File: config.mk
export PLATFORM = ihp-sg13g2
export DESIGN_NAME = sfifo_wr_arb_flat
export DESIGN_NICKNAME = d
export VERILOG_FILES = /design/src/rtl/sfifo_wr_arb_pkg.sv /design/src/rtl/sfifo_wr_arb_if.sv /design/src/rtl/sfifo_wr_arb_rr_pick.sv /design/src/rtl/sfifo_wr_arb.sv /design/src/flat_wrapper.sv
export SDC_FILE = /design/constraint.sdc
export NUM_CORES = 1
export LEC_CHECK = 0
export ABC_CLOCK_PERIOD_IN_PS = 2000
export BUFFER_PORTS_ARGS = -buffer_cell sg13g2_buf_2
export CORE_MARGIN = 35
export CORE_UTILIZATION = 40
export CTS_CLUSTER_DIAMETER = 80
export DETAILED_ROUTE_END_ITERATION = 6
export PLACE_DENSITY = 0.89
export SYNTH_ARGS = -nofsm -noshare
export SYNTH_HDL_FRONTEND = slang
export SYNTH_HIERARCHICAL = 1
export SYNTH_SLANG_ARGS = --single-unit
File: constraint.sdc
create_clock -name Clk -period 2 [get_ports Clk]
set_clock_uncertainty 0.2 [all_clocks]
set_input_delay 0.4 -clock Clk [delete_from_list [all_inputs] [get_ports Clk]]
set_output_delay 0.4 -clock Clk [all_outputs]
set_load 0.01 [all_outputs]
File: src/rtl/sfifo_wr_arb_pkg.sv
// Shared types and sizing helpers for the packet-atomic FIFO write arbiter.
// Widths are derived from the parameters through the helper functions below.
package sfifo_wr_arb_pkg;

    typedef enum logic [0:0] {
        ST_IDLE = 1'b0,
        ST_XFER = 1'b1
    } sfa_state_e;

    localparam int unsigned DEF_NUM_REQ    = 4;
    localparam int unsigned DEF_DATA_WIDTH = 32;
    localparam int unsigned DEF_MAX_BEATS  = 16;

    localparam int unsigned CNT_W = $clog2(DEF_MAX_BEATS + 1);
    localparam int unsigned PTR_W = $clog2(DEF_NUM_REQ);

    function automatic int unsigned cnt_width(input int unsigned max_beats);
        return $clog2(max_beats + 1);
    endfunction

    function automatic int unsigned ptr_width(input int unsigned num_req);
        return (num_req < 2) ? 1 : $clog2(num_req);
    endfunction

endpackage

File: src/rtl/sfifo_wr_arb_if.sv
// Requester streams plus FIFO write port and status, bundled for the arbiter.
// Handshake: a beat on requester i transfers on a rising Clk edge where ReqValid[i] & ReqReady[i];
// ReqData/ReqLast must hold while ReqValid is high and unaccepted; ReqReady never depends on ReqValid.
interface sfifo_wr_arb_if
    import sfifo_wr_arb_pkg::*;
#(
    parameter int unsigned NUM_REQ    = DEF_NUM_REQ,
    parameter int unsigned DATA_WIDTH = DEF_DATA_WIDTH
);
    logic [NUM_REQ-1:0]            ReqValid;
    logic [NUM_REQ*DATA_WIDTH-1:0] ReqData;
    logic [NUM_REQ-1:0]            ReqLast;
    logic [NUM_REQ-1:0]            ReqReady;
    logic                          FifoWen;
    logic [DATA_WIDTH-1:0]         FifoWData;
    logic                          FifoFull;
    logic [NUM_REQ-1:0]            Grant;
    logic                          PktDone;
    logic                          PktErr;

    modport master (
        input  ReqValid, ReqData, ReqLast, FifoFull,
        output ReqReady, FifoWen, FifoWData, Grant, PktDone, PktErr
    );

    modport slave (
        output ReqValid, ReqData, ReqLast, FifoFull,
        input  ReqReady, FifoWen, FifoWData, Grant, PktDone, PktErr
    );
endinterface

File: src/rtl/sfifo_wr_arb_rr_pick.sv
// Combinational rotating priority encoder: first set request at or above ptr, wrapping.
// Rotate right by ptr, isolate lowest set bit, rotate back left by ptr.
module sfifo_wr_arb_rr_pick #(
    parameter int unsigned N  = 4,
    parameter int unsigned PW = 2
) (
    input  logic [N-1:0]  req_i,
    input  logic [PW-1:0] ptr_i,
    output logic [N-1:0]  gnt_o,
    output logic          any_req_o
);
    logic [2*N-1:0] dbl_req;
    logic [2*N-1:0] rot_req;
    logic [N-1:0]   low_req;
    logic [N-1:0]   low_pick;
    logic [2*N-1:0] dbl_pick;

    always_comb begin
        dbl_req   = {req_i, req_i};
        rot_req   = dbl_req >> ptr_i;
        low_req   = rot_req[N-1:0];
        low_pick  = low_req & (~low_req + {{(N-1){1'b0}}, 1'b1});
        dbl_pick  = {low_pick, low_pick} << ptr_i;
        gnt_o     = dbl_pick[2*N-1:N];
        any_req_o = |req_i;
    end
endmodule

File: src/rtl/sfifo_wr_arb.sv
// Round-robin, packet-atomic arbiter sharing one FIFO write port among NUM_REQ streams.
// A grant is held until the owner's last beat, or until MAX_BEATS beats force a release.
module sfifo_wr_arb
    import sfifo_wr_arb_pkg::*;
#(
    parameter int unsigned NUM_REQ    = DEF_NUM_REQ,
    parameter int unsigned DATA_WIDTH = DEF_DATA_WIDTH,
    parameter int unsigned MAX_BEATS  = DEF_MAX_BEATS
) (
    input  logic                              Clk,
    input  logic                              ARst,
    sfifo_wr_arb_if.master                    bus,
    output sfa_state_e                        dbg_state_o,
    output logic [ptr_width(NUM_REQ)-1:0]     dbg_ptr_o
);
    localparam int unsigned CntW = cnt_width(MAX_BEATS);
    localparam int unsigned PtrW = ptr_width(NUM_REQ);

    sfa_state_e          state_q, state_d;
    logic [NUM_REQ-1:0]  grant_q, grant_d;
    logic [PtrW-1:0]     ptr_q, ptr_d;
    logic [CntW-1:0]     cnt_q, cnt_d;
    logic                done_q, done_d;
    logic                err_q, err_d;

    logic [NUM_REQ-1:0]    pick;
    logic                  any_req;
    logic [NUM_REQ-1:0]    ready;
    logic                  accept;
    logic                  g_last;
    logic [PtrW-1:0]       gidx;
    logic [PtrW-1:0]       ptr_next;
    logic [CntW-1:0]       cnt_inc;
    logic [DATA_WIDTH-1:0] wdata;

    sfifo_wr_arb_rr_pick #(
        .N  (NUM_REQ),
        .PW (PtrW)
    ) u_pick (
        .req_i     (bus.ReqValid),
        .ptr_i     (ptr_q),
        .gnt_o     (pick),
        .any_req_o (any_req)
    );

    // Owner-side datapath; the grant is one-hot so an OR-mux is sufficient.
    always_comb begin
        gidx  = '0;
        wdata = '0;
        for (int i = 0; i < NUM_REQ; i++) begin
            if (grant_q[i]) begin
                gidx  = PtrW'(i);
                wdata = wdata | bus.ReqData[i*DATA_WIDTH +: DATA_WIDTH];
            end
        end
        ready    = ((state_q == ST_XFER) && !bus.FifoFull) ? grant_q : '0;
        accept   = |(ready & bus.ReqValid);
        g_last   = |(bus.ReqLast & grant_q);
        cnt_inc  = cnt_q + CntW'(1);
        ptr_next = (gidx == PtrW'(NUM_REQ - 1)) ? '0 : gidx + PtrW'(1);
    end

    always_comb begin
        state_d = state_q;
        grant_d = grant_q;
        ptr_d   = ptr_q;
        cnt_d   = cnt_q;
        done_d  = 1'b0;
        err_d   = 1'b0;
        case (state_q)
            ST_IDLE: begin
                if (any_req) begin
                    grant_d = pick;
                    state_d = ST_XFER;
                end
            end
            ST_XFER: begin
                if (accept) begin
                    if (g_last || (cnt_inc == CntW'(MAX_BEATS))) begin
                        state_d = ST_IDLE;
                        grant_d = '0;
                        cnt_d   = '0;
                        ptr_d   = ptr_next;
                        done_d  = g_last;
                        err_d   = ~g_last;
                    end else begin
                        cnt_d = cnt_inc;
                    end
                end
            end
            default: state_d = ST_IDLE;
        endcase
    end

    always_ff @(posedge Clk or posedge ARst) begin
        if (ARst) begin
            state_q <= ST_IDLE;
            grant_q <= '0;
            ptr_q   <= '0;
            cnt_q   <= '0;
            done_q  <= 1'b0;
            err_q   <= 1'b0;
        end else begin
            state_q <= state_d;
            grant_q <= grant_d;
            ptr_q   <= ptr_d;
            cnt_q   <= cnt_d;
            done_q  <= done_d;
            err_q   <= err_d;
        end
    end

    assign bus.ReqReady  = ready;
    assign bus.FifoWen   = accept;
    assign bus.FifoWData = wdata;
    assign bus.Grant     = grant_q;
    assign bus.PktDone   = done_q;
    assign bus.PktErr    = err_q;
    assign dbg_state_o   = state_q;
    assign dbg_ptr_o     = ptr_q;
endmodule
File: src/flat_wrapper.sv
// flat-port wrapper written by rule: the top's interface ports become plain ports
module sfifo_wr_arb_flat import sfifo_wr_arb_pkg::*;
#(
    parameter int unsigned NUM_REQ    = DEF_NUM_REQ,
    parameter int unsigned DATA_WIDTH = DEF_DATA_WIDTH,
    parameter int unsigned MAX_BEATS  = DEF_MAX_BEATS
)
  (Clk, ARst, dbg_state_o, dbg_ptr_o, bus_ReqValid, bus_ReqData, bus_ReqLast, bus_FifoFull, bus_ReqReady, bus_FifoWen, bus_FifoWData, bus_Grant, bus_PktDone, bus_PktErr);
  sfifo_wr_arb_if #(.NUM_REQ(NUM_REQ), .DATA_WIDTH(DATA_WIDTH)) bus_i ();
  input  logic Clk;
  input  logic ARst;
  output sfa_state_e dbg_state_o;
  output logic [ptr_width(NUM_REQ)-1:0] dbg_ptr_o;
  input wire logic [$bits(bus_i.ReqValid)-1:0] bus_ReqValid;
  input wire logic [$bits(bus_i.ReqData)-1:0] bus_ReqData;
  input wire logic [$bits(bus_i.ReqLast)-1:0] bus_ReqLast;
  input wire logic [$bits(bus_i.FifoFull)-1:0] bus_FifoFull;
  output wire logic [$bits(bus_i.ReqReady)-1:0] bus_ReqReady;
  output wire logic [$bits(bus_i.FifoWen)-1:0] bus_FifoWen;
  output wire logic [$bits(bus_i.FifoWData)-1:0] bus_FifoWData;
  output wire logic [$bits(bus_i.Grant)-1:0] bus_Grant;
  output wire logic [$bits(bus_i.PktDone)-1:0] bus_PktDone;
  output wire logic [$bits(bus_i.PktErr)-1:0] bus_PktErr;
  assign bus_i.ReqValid = bus_ReqValid;
  assign bus_i.ReqData = bus_ReqData;
  assign bus_i.ReqLast = bus_ReqLast;
  assign bus_i.FifoFull = bus_FifoFull;
  assign bus_ReqReady = bus_i.ReqReady;
  assign bus_FifoWen = bus_i.FifoWen;
  assign bus_FifoWData = bus_i.FifoWData;
  assign bus_Grant = bus_i.Grant;
  assign bus_PktDone = bus_i.PktDone;
  assign bus_PktErr = bus_i.PktErr;
  sfifo_wr_arb #(.NUM_REQ(NUM_REQ), .DATA_WIDTH(DATA_WIDTH), .MAX_BEATS(MAX_BEATS)) u_core (.Clk(Clk), .ARst(ARst), .bus(bus_i), .dbg_state_o(dbg_state_o), .dbg_ptr_o(dbg_ptr_o));
endmodule
==> Implementation_results.wiki, run 1 <==
{| class="wikitable"
! Metric !! Value
|-
| Clock Root Buffer || buf_4
|-
| Static leakage power || 134 nW
|-
| Dpl hpwl || 13.9 mm
|-
| Hold bufs inserted after CTS || 0
|-
| Total clock buffers created by CTS || 3
|-
| Arrival time worst endpoint || 1.11 ns
|-
| Core area || 6020 µm²
|-
| Synthesized instance count || 210
|-
| Count of inserted tapcells || 0
|-
| First-pass GRT wire length || 19.5 mm
|-
| Dominant cell type by count on the critical path || buf_1
|-
| Count of distinct cell types in the synthesized netlist || 25
|-
| Post_cts resized || 0
|-
| Total iterations of the first detailed-routing run || 5
|-
| Clock insertion delay at the later pin of the skew report || 0.18 ns
|-
| Average detailed-routed wire length per instance || 37.2 µm
|-
| Mean cell area of the mapped netlist || 12.2 µm²
|-
| Result of the run || complete, no violations
|-
| Antenna violations before repair || 0
|-
| Minimum setup slack in the final design || 0.293 ns
|-
| Vias per cell || 6.00
|-
| Sinks on the clock net || 14
|-
| Worst VDD drop || 8700 µV
|-
| Final period utilization || 0.854
|-
| Final cell utilization of the core || 0.708
|-
| Relative slew slack || 0.915
|-
| Slowest-stage cell, CP || dfrbpq_1
|-
| Pins over their fanout limit || 0
|-
| Height of the chip || 150 µm
|-
| Die Footprint || 22,500 µm²
|-
| Worst slew pin tran || 0.213 ns
|-
| Launching element type of the critical path || flip-flop
|-
| Number of DRC violations after detailed-routing iteration 0 || 282
|-
| Share of the yosys chip area belonging to registers || 0.268
|-
| Overall global routing resource usage || 0.0837
|-
| Level count of the clock H-tree || 1
|-
| Min Hold Slack || 0.0809 ns
|-
| Number of nets still failing antenna checks after routing || 0
|-
| Post-synthesis chip area from yosys || 2560 µm²
|-
| Clock tree from TritonCTS || done
|-
| Die Width || 150 µm
|-
| Remaining DRCs || 0
|-
| Ordered cell list for the critical path || buf_1, buf_1, a22oi_1, nand2_1, buf_2
|-
| Worst Path Class, Setup || flip-flop to primary output
|-
| Warnings from Yosys || 5
|-
| Worst-path clk slew || 0.05 ns
|-
| # port buffers || 184
|-
| Total standard cell area after synthesis || 2560 µm²
|-
| Slowest cell delay on critical path || 0.29 ns
|-
| Num ports || 185
|-
| RD Place Congestion || 0.705
|-
| Final Routed Wirelength || 15.1 mm
|-
| Number of buffer and inverter stages on the critical path || 3
|-
| Max Clk Rate || 586 MHz
|-
| Cell family contributing the most delay on the critical path || buffers and inverters
|-
| Endpoint required time on the critical path || 1.40 ns
|-
| Via count of the first global-routing pass || 2,201
|-
| Total vias in the final route || 2,436
|-
| Number of fillers in the final layout || 354
|-
| Area grow syn2layout || 66.7%
|-
| Starting Density || 0.425
|-
| Nets || 547
|-
| Pre-CTS WS || 0.413 ns
|-
| Synthesized flop and latch total || 14
|-
| Commonest non-fill, non-tap cells in the layout || 185 x buf_2, 68 x a22oi_1, 45 x nand2_1
|-
| Overflow left after global routing || 0
|-
| Number of rows in the core area || 20
|-
| Number of pins exceeding their max-slew limit in the final report || 0
|-
| Share of post-route cells with drive strength above 1 || 0.473
|-
| Shortest period the worst path allows || 1.71 ns
|-
| Critical Path Fanout Max || 8
|-
| Hold WC Path Type || flip-flop to flip-flop
|-
| Max capacitance violation total || 0
|-
| Largest net degree at the start of global routing || 9
|-
| Nets in the synthesized netlist || 349
|-
| Setup Total Neg Slack || 0 ns
|-
| CP Capture Type || primary output
|-
| Count of final hold-check violations || 0
|-
| Count of endpoints failing setup in the final report || 0
|-
| Buffers from clock root to sink, at most || 2
|-
| Most common cell after layout, fill and taps aside || buf_2
|-
| PwrDens || 434 nW/µm²
|-
| N_diodes || 0
|-
| Unrepaired setup endpoints after global routing || no
|-
| Post-CTS Repair Setup Buffers || 0
|}
[through the flow]
stage	total power, mW	instance area, µm²	std cells
floorplan	1.18	2560	210
global placement	1.72	4220	403
detailed placement	1.75	4220	403
CTS	1.86	4270	406
global route	1.98	4270	406
finish	1.85	4270	406
[layer usage]
metal   GRT usage  wire length (µm)
Metal5          0                 0
Metal4          0               535
Metal3      0.146              7680
Metal2      0.193              6900
[flip-flops by register name (all words and copies together) (netlist names)]
| register | flops |
|---|---|
| u_core/bus.PktErr | 1 |
| u_core/bus.PktDone | 1 |
| u_core/dbg_state_o | 1 |
| u_core/bus.Grant | 4 |
| u_core/dbg_ptr_o | 2 |
| u_core/cnt_q | 5 |
[synth_stat cells]
cell type | count | share of area
a22oi_1 | 68 | 0.29
nor2b_1 | 3 | 0.011
nand3_1 | 2 | 0.0071
nand3b_1 | 2 | 0.0099
a21oi_1 | 9 | 0.032
buf_1 | 12 | 0.034
a21oi_2 | 1 | 0.0057
buf_4 | 1 | 0.0057
nor2b_2 | 1 | 0.0050
and2_2 | 1 | 0.0043
and2_1 | 4 | 0.014
inv_1 | 10 | 0.021
nor4_1 | 1 | 0.0043
nor2_1 | 5 | 0.014
buf_8 | 4 | 0.037
nor2_2 | 1 | 0.0043
nand2b_1 | 3 | 0.011
dfrbpq_1 | 14 | 0.27
and3_1 | 2 | 0.0099
nand2_1 | 45 | 0.13
mux2_1 | 2 | 0.014
nor3_1 | 2 | 0.0071
or3_1 | 1 | 0.0050
o21ai_1 | 14 | 0.050
a21o_1 | 2 | 0.0099
[cell type report]
cell class              instances  area [µm²]  area share
inverters                      10        54.4      0.0128
flip-flops and latches         14         686       0.161
clock buffers                   3        43.5      0.0102
multi-input cells             169        1620       0.381
repair buffers                210        1860       0.436
[cell families (layout without fill, tap and decap cells)]
kind of cell,count (synthesis),count (layout),synth area share
and+or+nand+nor,73,73,0.234
DFF,14,14,0.268
buffers and inverters,27,223,0.0979
muxes,2,2,0.0142
AOI/OAI and AO/OA,94,94,0.386
[power by group]
part           switching (mW)  internal [mW]  total (mW)
clock                  0.0566         0.0554       0.112
sequential             0.0666          0.487       0.553
combinational           0.670          0.519        1.19
[worst paths after layout]
kind | from | to | slack, ns | cells past startpoint
max in group asynchronous | ARst | u_core/cnt_q[3] | 1.04 | 3
worst max register to register | u_core/bus.Grant[0] | u_core/dbg_ptr_o[1] | 0.46 | 6
worst max-delay path | u_core/bus.Grant[0] | bus_FifoWData[9] | 0.29 | 5
min in group asynchronous | ARst | u_core/dbg_state_o | 0.38 | 2
worst min register to register | u_core/cnt_q[4] | u_core/cnt_q[4] | 0.08 | 1
worst min-delay path | u_core/cnt_q[4] | u_core/cnt_q[4] | 0.08 | 1
(Power assumes the default switching activity.)
==> run 2: changes to the inputs <==
--- a/config.mk
+++ b/config.mk
@@ -5,13 +5,14 @@
 export SDC_FILE = /design/constraint.sdc
 export NUM_CORES = 1
 export LEC_CHECK = 0
-export ABC_CLOCK_PERIOD_IN_PS = 2000
+export ABC_CLOCK_PERIOD_IN_PS = 1400
 export BUFFER_PORTS_ARGS = -buffer_cell sg13g2_buf_2
 export CORE_MARGIN = 35
-export CORE_UTILIZATION = 40
+export CORE_UTILIZATION = 33
 export CTS_CLUSTER_DIAMETER = 80
 export DETAILED_ROUTE_END_ITERATION = 6
-export PLACE_DENSITY = 0.89
+export GPL_ROUTABILITY_DRIVEN = 0
+export PLACE_DENSITY = 0.78
 export SYNTH_ARGS = -nofsm -noshare
 export SYNTH_HDL_FRONTEND = slang
 export SYNTH_HIERARCHICAL = 1
==> constraint.sdc (replaced) <==
create_clock -name Clk -period 1.4 [get_ports Clk]
set_clock_uncertainty 0.2 [all_clocks]
set_input_delay 0.28 -clock Clk [delete_from_list [all_inputs] [get_ports Clk]]
set_output_delay 0.28 -clock Clk [all_outputs]
set_load 0.01 [all_outputs]
==> Implementation_results.wiki, run 2 (synthesized netlist as in run 1, its figures left out) <==
{| class="wikitable"
! Metric !! Value
|-
| Arrival time worst endpoint || 0.87 ns (was 1.11 ns)
|-
| Shortest period the worst path allows || 1.35 ns
|-
| Pins over their fanout limit || 0 (unchanged)
|-
| Relative slew slack || 0.920 (was 0.915)
|-
| Via count of the first global-routing pass || 2,144 (was 2,201)
|-
| Number of pins exceeding their max-slew limit in the final report || 0 (unchanged)
|-
| Remaining DRCs || 0 (unchanged)
|-
| Core area || 7300 µm² (was 6020 µm²)
|-
| Ordered cell list for the critical path || buf_2, buf_2, a22oi_1, nand2_1, buf_2 (was buf_1, buf_1, a22oi_1, nand2_1, buf_2)
|-
| Number of fillers in the final layout || 429 (was 354)
|-
| Launching element of the worst setup path || u_core/bus.Grant[3] (was u_core/bus.Grant[0])
|-
| Worst Reg-to-Reg Cells || 6 (unchanged)
|-
| Max reg flops || 5 (unchanged)
|-
| Dominant cell type by count on the critical path || buf_2 (was buf_1)
|-
| Post-layout total power || 2.73 mW (was 1.85 mW)
|-
| Top register by number of flip-flops || u_core/cnt_q (unchanged)
|-
| Sinks on the clock net || 14 (unchanged)
|-
| Antenna violations before repair || 0 (unchanged)
|-
| Final Routed Wirelength || 14.3 mm (was 15.1 mm)
|-
| Average detailed-routed wire length per instance || 34.5 µm (was 37.2 µm)
|-
| Max capacitance violation total || 0 (unchanged)
|-
| Launching element type of the critical path || flip-flop (unchanged)
|-
| Vias per cell || 5.51 (was 6.00)
|-
| Setup Total Neg Slack || 0 ns (unchanged)
|-
| Critical Path Fanout Max || 6 (was 8)
|-
| Total clock buffers created by CTS || 3 (unchanged)
|-
| Portion of total power attributed to the clock network || 0.057 (was 0.060)
|-
| Portion of total power attributed to sequential cells || 0.289 (was 0.298)
|-
| Final cell utilization of the core || 0.605 (was 0.708)
|-
| Hold WC Path Type || flip-flop to flip-flop (unchanged)
|-
| Die Width || 158 µm (was 150 µm)
|-
| Overflow left after global routing || 0 (unchanged)
|-
| PwrDens || 617 nW/µm² (was 434 nW/µm²)
|-
| Overall global routing resource usage || 0.0695 (was 0.0837)
|-
| Number of buffer and inverter stages on the critical path || 3 (unchanged)
|-
| Largest net degree at the start of global routing || 9 (unchanged)
|-
| Buffers from clock root to sink, at most || 2 (unchanged)
|-
| Worst reg2reg endpoint || u_core/bus.Grant[1] (was u_core/dbg_ptr_o[1])
|-
| Most common cell after layout, fill and taps aside || buf_2 (unchanged)
|-
| N_diodes || 0 (unchanged)
|-
| CP Capture Type || primary output (unchanged)
|-
| Clock Root Buffer || buf_4 (unchanged)
|-
| Unrepaired setup endpoints after global routing || no (unchanged)
|-
| Minimum setup slack in the final design || 0.0493 ns (was 0.293 ns)
|-
| Net switching power || 1.12 mW (was 793 µW)
|-
| Cell family contributing the most delay on the critical path || buffers and inverters (unchanged)
|-
| Worst VDD drop || 6430 µV (was 8700 µV)
|-
| Dpl hpwl || 13.2 mm (was 13.9 mm)
|-
| Area grow syn2layout || 72.7% (was 66.7%)
|-
| Level count of the clock H-tree || 1 (unchanged)
|-
| Number of DRC violations after detailed-routing iteration 0 || 231 (was 282)
|-
| Clock tree from TritonCTS || done (unchanged)
|-
| Hold bufs inserted after CTS || 0 (unchanged)
|-
| Count of final hold-check violations || 0 (unchanged)
|-
| Static leakage power || 213 nW (was 134 nW)
|-
| Slowest-stage cell, CP || dfrbpq_2 (was dfrbpq_1)
|-
| Worst-path clk slew || 0.05 ns (about the same)
|-
| Share of post-route cells with drive strength above 1 || 0.519 (was 0.473)
|-
| Number of nets still failing antenna checks after routing || 0 (unchanged)
|-
| Final period utilization || 0.965
|-
| Nets || 557 (was 547)
|-
| Result of the run || complete, no violations (unchanged)
|-
| Worst setup path endpoint || bus_FifoWData[19] (was bus_FifoWData[9])
|-
| Count of inserted tapcells || 0 (unchanged)
|-
| Number of rows in the core area || 22 (was 20)
|-
| Pre-CTS WS || 0.0783 ns (was 0.413 ns)
|-
| Starting Density || 0.350 (was 0.425)
|-
| Share of total power in combinational logic || 0.655 (was 0.641)
|-
| Total iterations of the first detailed-routing run || 4 (was 5)
|-
| Count of endpoints failing setup in the final report || 0 (unchanged)
|-
| Slowest cell delay on critical path || 0.21 ns (was 0.29 ns)
|-
| Max Clk Rate || 740 MHz
|-
| Die Footprint || 25,000 µm² (was 22,500 µm²)
|-
| Num ports || 185 (unchanged)
|-
| Cell internal pwr || 1.61 mW (was 1.06 mW)
|-
| First-pass GRT wire length || 18.1 mm (was 19.5 mm)
|-
| Proportion of total power due to net switching || 0.410 (was 0.428)
|-
| Start of the worst register-to-register path || u_core/bus.Grant[2] (was u_core/bus.Grant[0])
|-
| Cell depth of the worst setup path || 5 (unchanged)
|-
| Worst Path Class, Setup || flip-flop to primary output (unchanged)
|-
| Endpoint required time on the critical path || 0.92 ns (was 1.40 ns)
|-
| Commonest non-fill, non-tap cells in the layout || 197 x buf_2, 68 x a22oi_1, 45 x nand2_1 (was 185 x buf_2, 68 x a22oi_1, 45 x nand2_1)
|-
| # port buffers || 184 (unchanged)
|-
| Clock insertion delay at the later pin of the skew report || 0.17 ns (was 0.18 ns)
|-
| Flop-to-flop setup slack || 0.15 ns (was 0.46 ns)
|-
| Height of the chip || 158 µm (was 150 µm)
|-
| Total vias in the final route || 2,291 (was 2,436)
|-
| Worst slew pin tran || 0.200 ns (was 0.213 ns)
|}
-- run 2: changes by cell type in the layout (fill, tap and decap cells not counted) --
cell      before  now
buf_2        185  197
buf_4          3   10
dfrbpq_1      14    9
dfrbpq_2       0    5
buf_1         25   16
-- run 2: worst min-delay path by stage --
stage,slack (ns),startpoint,cells after the start,end
global route,0.10,u_core/cnt_q[4],1,u_core/cnt_q[4]
detailed placement,0.07,u_core/cnt_q[4],1,u_core/cnt_q[4]
floorplan,0.05,u_core/cnt_q[4],1,u_core/cnt_q[4]
finish,0.08,u_core/cnt_q[4],1,u_core/cnt_q[4]
global placement,0.07,u_core/cnt_q[4],1,u_core/cnt_q[4]
CTS,0.09,u_core/cnt_q[4],1,u_core/cnt_q[4]
-- run 2: area by class of cell --
class	instances	area, µm²	share of cell area
repair buffers	220	2000	0.453
multi-input cells	169	1620	0.367
clock buffers	3	43.5	0.00985
flip-flops and latches	14	695	0.157
inverters	10	54.4	0.0123
-- run 2: stage by stage --
| step | cell area (µm²) | hold WS [ns] | std cells |
|---|---|---|---|
| after floorplan | 2560 | 0.0535 | 210 |
| after global placement | 4280 | 0.0660 | 408 |
| after detailed placement | 4280 | 0.0699 | 408 |
| after CTS | 4350 | 0.0868 | 411 |
| after global routing | 4420 | 0.102 | 416 |
| final | 4420 | 0.0826 | 416 |
-- run 2: routing by layer --
| metal | wire (µm) | global-route usage |
|---|---|---|
| Metal3 | 7310 | 0.123 |
| Metal4 | 248 | 0 |
| Metal5 | 0 | 0 |
| Metal2 | 6770 | 0.158 |
-- run 2: power by group through the flow --
stage          Sequential, mW  Combinational [mW]  Clock (mW)
2_1_floorplan           0.780               0.900           0
3_3_place_gp            0.804                1.68           0
3_5_place_dp            0.807                1.70           0
4_1_cts                 0.808                1.73       0.157
5_1_grt                 0.799                1.94       0.167
6_report                0.787                1.79       0.155
-- run 2: timing repair --
| item | CTS | global route |
|---|---|---|
| endpoints found under the setup margin | 33 | 31 |
| pin swaps | 0 | 2 |
| resized for setup | 11 | 10 |
| setup buffers | 0 | 5 |
==> run 3: changes to the inputs <==
==> constraint.sdc (replaced) <==
create_clock -name Clk -period 1.4 [get_ports Clk]
set_clock_uncertainty 0.2 [all_clocks]
set_input_delay 0.07 -clock Clk [delete_from_list [all_inputs] [get_ports Clk]]
set_output_delay 0.07 -clock Clk [all_outputs]
set_load 0.01 [all_outputs]
==> Implementation_results.wiki, run 3 (synthesized netlist as in run 1, its figures left out) <==
{| class="wikitable"
! Metric !! Value
|-
| Result of the run || complete, no violations (unchanged)
|-
| Dpl hpwl || 13.2 mm (about the same)
|-
| Endpoint required time on the critical path || 1.13 ns (was 0.92 ns)
|-
| Vias per cell || 5.73 (was 5.51)
|-
| Total iterations of the first detailed-routing run || 4 (unchanged)
|-
| Unrepaired setup endpoints after global routing || no (unchanged)
|-
| Cell Area, Placed || 4220 µm² (was 4280 µm²)
|-
| Number of nets still failing antenna checks after routing || 0 (unchanged)
|-
| Die Footprint || 25,000 µm² (unchanged)
|-
| Share of total power in combinational logic || 0.643 (was 0.655)
|-
| Max reg flops || 5 (unchanged)
|-
| Worst Reg-to-Reg Cells || 6 (unchanged)
|-
| Max capacitance violation total || 0 (unchanged)
|-
| Post-CTS Repair Setup Buffers || 0 (unchanged)
|-
| Average detailed-routed wire length per instance || 35.3 µm (was 34.5 µm)
|-
| Launching element type of the critical path || flip-flop (unchanged)
|-
| First-pass GRT wire length || 18.3 mm (was 18.1 mm)
|-
| Num ports || 185 (unchanged)
|-
| Total vias in the final route || 2,355 (was 2,291)
|-
| Number of DRC violations after detailed-routing iteration 0 || 213 (was 231)
|-
| Commonest non-fill, non-tap cells in the layout || 194 x buf_2, 68 x a22oi_1, 45 x nand2_1 (was 197 x buf_2, 68 x a22oi_1, 45 x nand2_1)
|-
| Net switching power || 1.11 mW (was 1.12 mW)
|-
| N_diodes || 0 (unchanged)
|-
| Flop-to-flop setup slack || 0.13 ns (was 0.15 ns)
|-
| Final Routed Wirelength || 14.5 mm (was 14.3 mm)
|-
| Count of inserted tapcells || 0 (unchanged)
|-
| Height of the chip || 158 µm (unchanged)
|-
| Portion of total power attributed to the clock network || 0.058 (was 0.057)
|-
| # port buffers || 184 (unchanged)
|-
| Hold Startpoint || bus_ReqLast[3] (was u_core/cnt_q[4])
|-
| Post-route standard cell area excluding fillers || 4380 µm² (was 4420 µm²)
|-
| Level count of the clock H-tree || 1 (unchanged)
|-
| Start of the worst register-to-register path || u_core/bus.Grant[1] (was u_core/bus.Grant[2])
|-
| Antenna violations before repair || 0 (unchanged)
|-
| Overflow left after global routing || 0 (unchanged)
|-
| Number of instances on the worst hold path || 4 (was 1)
|-
| Via count of the first global-routing pass || 2,162 (was 2,144)
|-
| Share of post-route cells with drive strength above 1 || 0.491 (was 0.519)
|-
| Pins over their fanout limit || 0 (unchanged)
|-
| Area grow syn2layout || 70.9% (was 72.7%)
|-
| Setup Total Neg Slack || 0 ns (unchanged)
|-
| Remaining DRCs || 0 (unchanged)
|-
| Hold Path End || u_core/bus.PktErr (was u_core/cnt_q[4])
|-
| Worst-path clk slew || 0.05 ns (about the same)
|-
| Overall global routing resource usage || 0.0705 (was 0.0695)
|-
| Clock Root Buffer || buf_4 (unchanged)
|-
| Die Width || 158 µm (unchanged)
|-
| Relative slew slack || 0.922 (was 0.920)
|-
| Number of fillers in the final layout || 436 (was 429)
|-
| Worst Path Class, Setup || flip-flop to primary output (unchanged)
|-
| Buffers from clock root to sink, at most || 2 (unchanged)
|-
| Worst VDD drop || 5990 µV (was 6430 µV)
|-
| Starting Density || 0.350 (unchanged)
|-
| Hold WC Path Type || input pin to flip-flop (was flip-flop to flip-flop)
|-
| Total clock buffers created by CTS || 3 (unchanged)
|-
| CP Capture Type || primary output (unchanged)
|-
| Number of rows in the core area || 22 (unchanged)
|-
| Total area of multi-input combinational cells || 1620 µm² (unchanged)
|-
| Arrival time worst endpoint || 1.05 ns (was 0.87 ns)
|-
| Number of cells in the design after placement || 402 (was 408)
|-
| Shortest period the worst path allows || 1.32 ns (was 1.35 ns)
|-
| Clock tree from TritonCTS || done (unchanged)
|-
| Count of endpoints failing setup in the final report || 0 (unchanged)
|-
| Routed Metal4 length || 372 µm (was 248 µm)
|-
| Cell Count, Final, Fillers Out || 411 (was 416)
|-
| PwrDens || 606 nW/µm² (was 617 nW/µm²)
|-
| Worst slew pin tran || 0.195 ns (was 0.200 ns)
|-
| Area used by sequential logic in the layout || 688 µm² (was 695 µm²)
|-
| Most common cell after layout, fill and taps aside || buf_2 (unchanged)
|-
| Count of final hold-check violations || 0 (unchanged)
|-
| Final period utilization || 0.944 (was 0.965)
|-
| Cell internal pwr || 1.54 mW (was 1.61 mW)
|-
| Nets || 552 (was 557)
|-
| Largest net degree at the start of global routing || 9 (unchanged)
|-
| Worst reg2reg endpoint || u_core/cnt_q[1] (was u_core/bus.Grant[1])
|-
| Static leakage power || 212 nW (was 213 nW)
|-
| Metal3 WL post-DR || 7.33 mm (was 7.31 mm)
|-
| Top register by number of flip-flops || u_core/cnt_q (unchanged)
|-
| Proportion of total power due to net switching || 0.418 (was 0.410)
|-
| Max Clk Rate || 757 MHz (was 740 MHz)
|-
| Critical Path Fanout Max || 6 (unchanged)
|-
| Clock insertion delay at the later pin of the skew report || 0.17 ns (about the same)
|-
| Routed Metal2 length || 6.81 mm (was 6.77 mm)
|-
| Number of pins exceeding their max-slew limit in the final report || 0 (unchanged)
|-
| Portion of total power attributed to sequential cells || 0.299 (was 0.289)
|-
| Core area || 7300 µm² (unchanged)
|-
| Sinks on the clock net || 14 (unchanged)
|}
-- run 3: cell types whose count changed in the layout (fill, tap and decap cells not counted), sizes merged --
| cell | change |
|---|---|
| dlygate4sd3 | +6 |
| buf | -11 |
-- run 3: timing repair --
| action | in CTS | in global routing |
|---|---|---|
| setup endpoints to repair | 2 | 28 |
| hold endpoints to repair | 4 | 0 |
| hold buffers | 6 | 0 |
| gates resized for setup | 2 | 8 |
-- run 3: cell type report --
cell class / count / share of cell area
repair buffers: 215 / 0.449
multi-input cells: 169 / 0.371
flip-flops and latches: 14 / 0.157
inverters: 10 / 0.0124
clock buffers: 3 / 0.00995
-- run 3: layer usage --
metal | GRT usage | share of wire
Metal2 | 0.165 | 0.47
Metal5 | 0 | 0.00028
Metal4 | 0 | 0.026
Metal3 | 0.121 | 0.51
-- run 3: worst max-delay path, cell delays in order, from the launching register on --
cell and delay (ns):
dfrbpq_1 0.24, a22oi_1 0.11, a21o_1 0.19, buf_1 0.14, inv_1 0.10, buf_2 0.11
-- run 3: per-stage QoR --
stage	util	power (mW)	hold slack [ns]	setup slack, ns
4_1_cts	0.597	2.65	0.00165	0.00592
3_3_place_gp	0.577	2.45	0.0724	0.183
2_1_floorplan	-	1.68	0.0258	0.191
6_report	0.599	2.65	0.00867	0.0783
5_1_grt	0.599	2.83	0.0315	0.00128
3_5_place_dp	0.577	2.47	0.0722	0.140
-- run 3: power groups by stage --
stage | sequential (mW) | combinational (mW) | clock (mW)
floorplan | 0.780 | 0.900 | 0
global route | 0.806 | 1.85 | 0.170
global placement | 0.791 | 1.66 | 0
detailed placement | 0.795 | 1.68 | 0
CTS | 0.789 | 1.70 | 0.157
finish | 0.792 | 1.71 | 0.153
-- run 3: worst max path at each step --
| stage | cells after the start | slack [ns] | from | end |
|---|---|---|---|---|
| 6_report | 5 | 0.08 | u_core/bus.Grant[1] | bus_FifoWen |
| 5_1_grt | 5 | 0.001 | u_core/bus.Grant[1] | bus_FifoWen |
| 4_1_cts | 6 | 0.006 | u_core/bus.Grant[0] | bus_FifoWData[2] |
| 3_5_place_dp | 6 | 0.14 | u_core/bus.Grant[2] | u_core/cnt_q[1] |
| 3_3_place_gp | 6 | 0.18 | u_core/bus.Grant[2] | u_core/cnt_q[1] |
| 2_1_floorplan | 6 | 0.19 | u_core/bus.Grant[0] | u_core/dbg_ptr_o[1] |
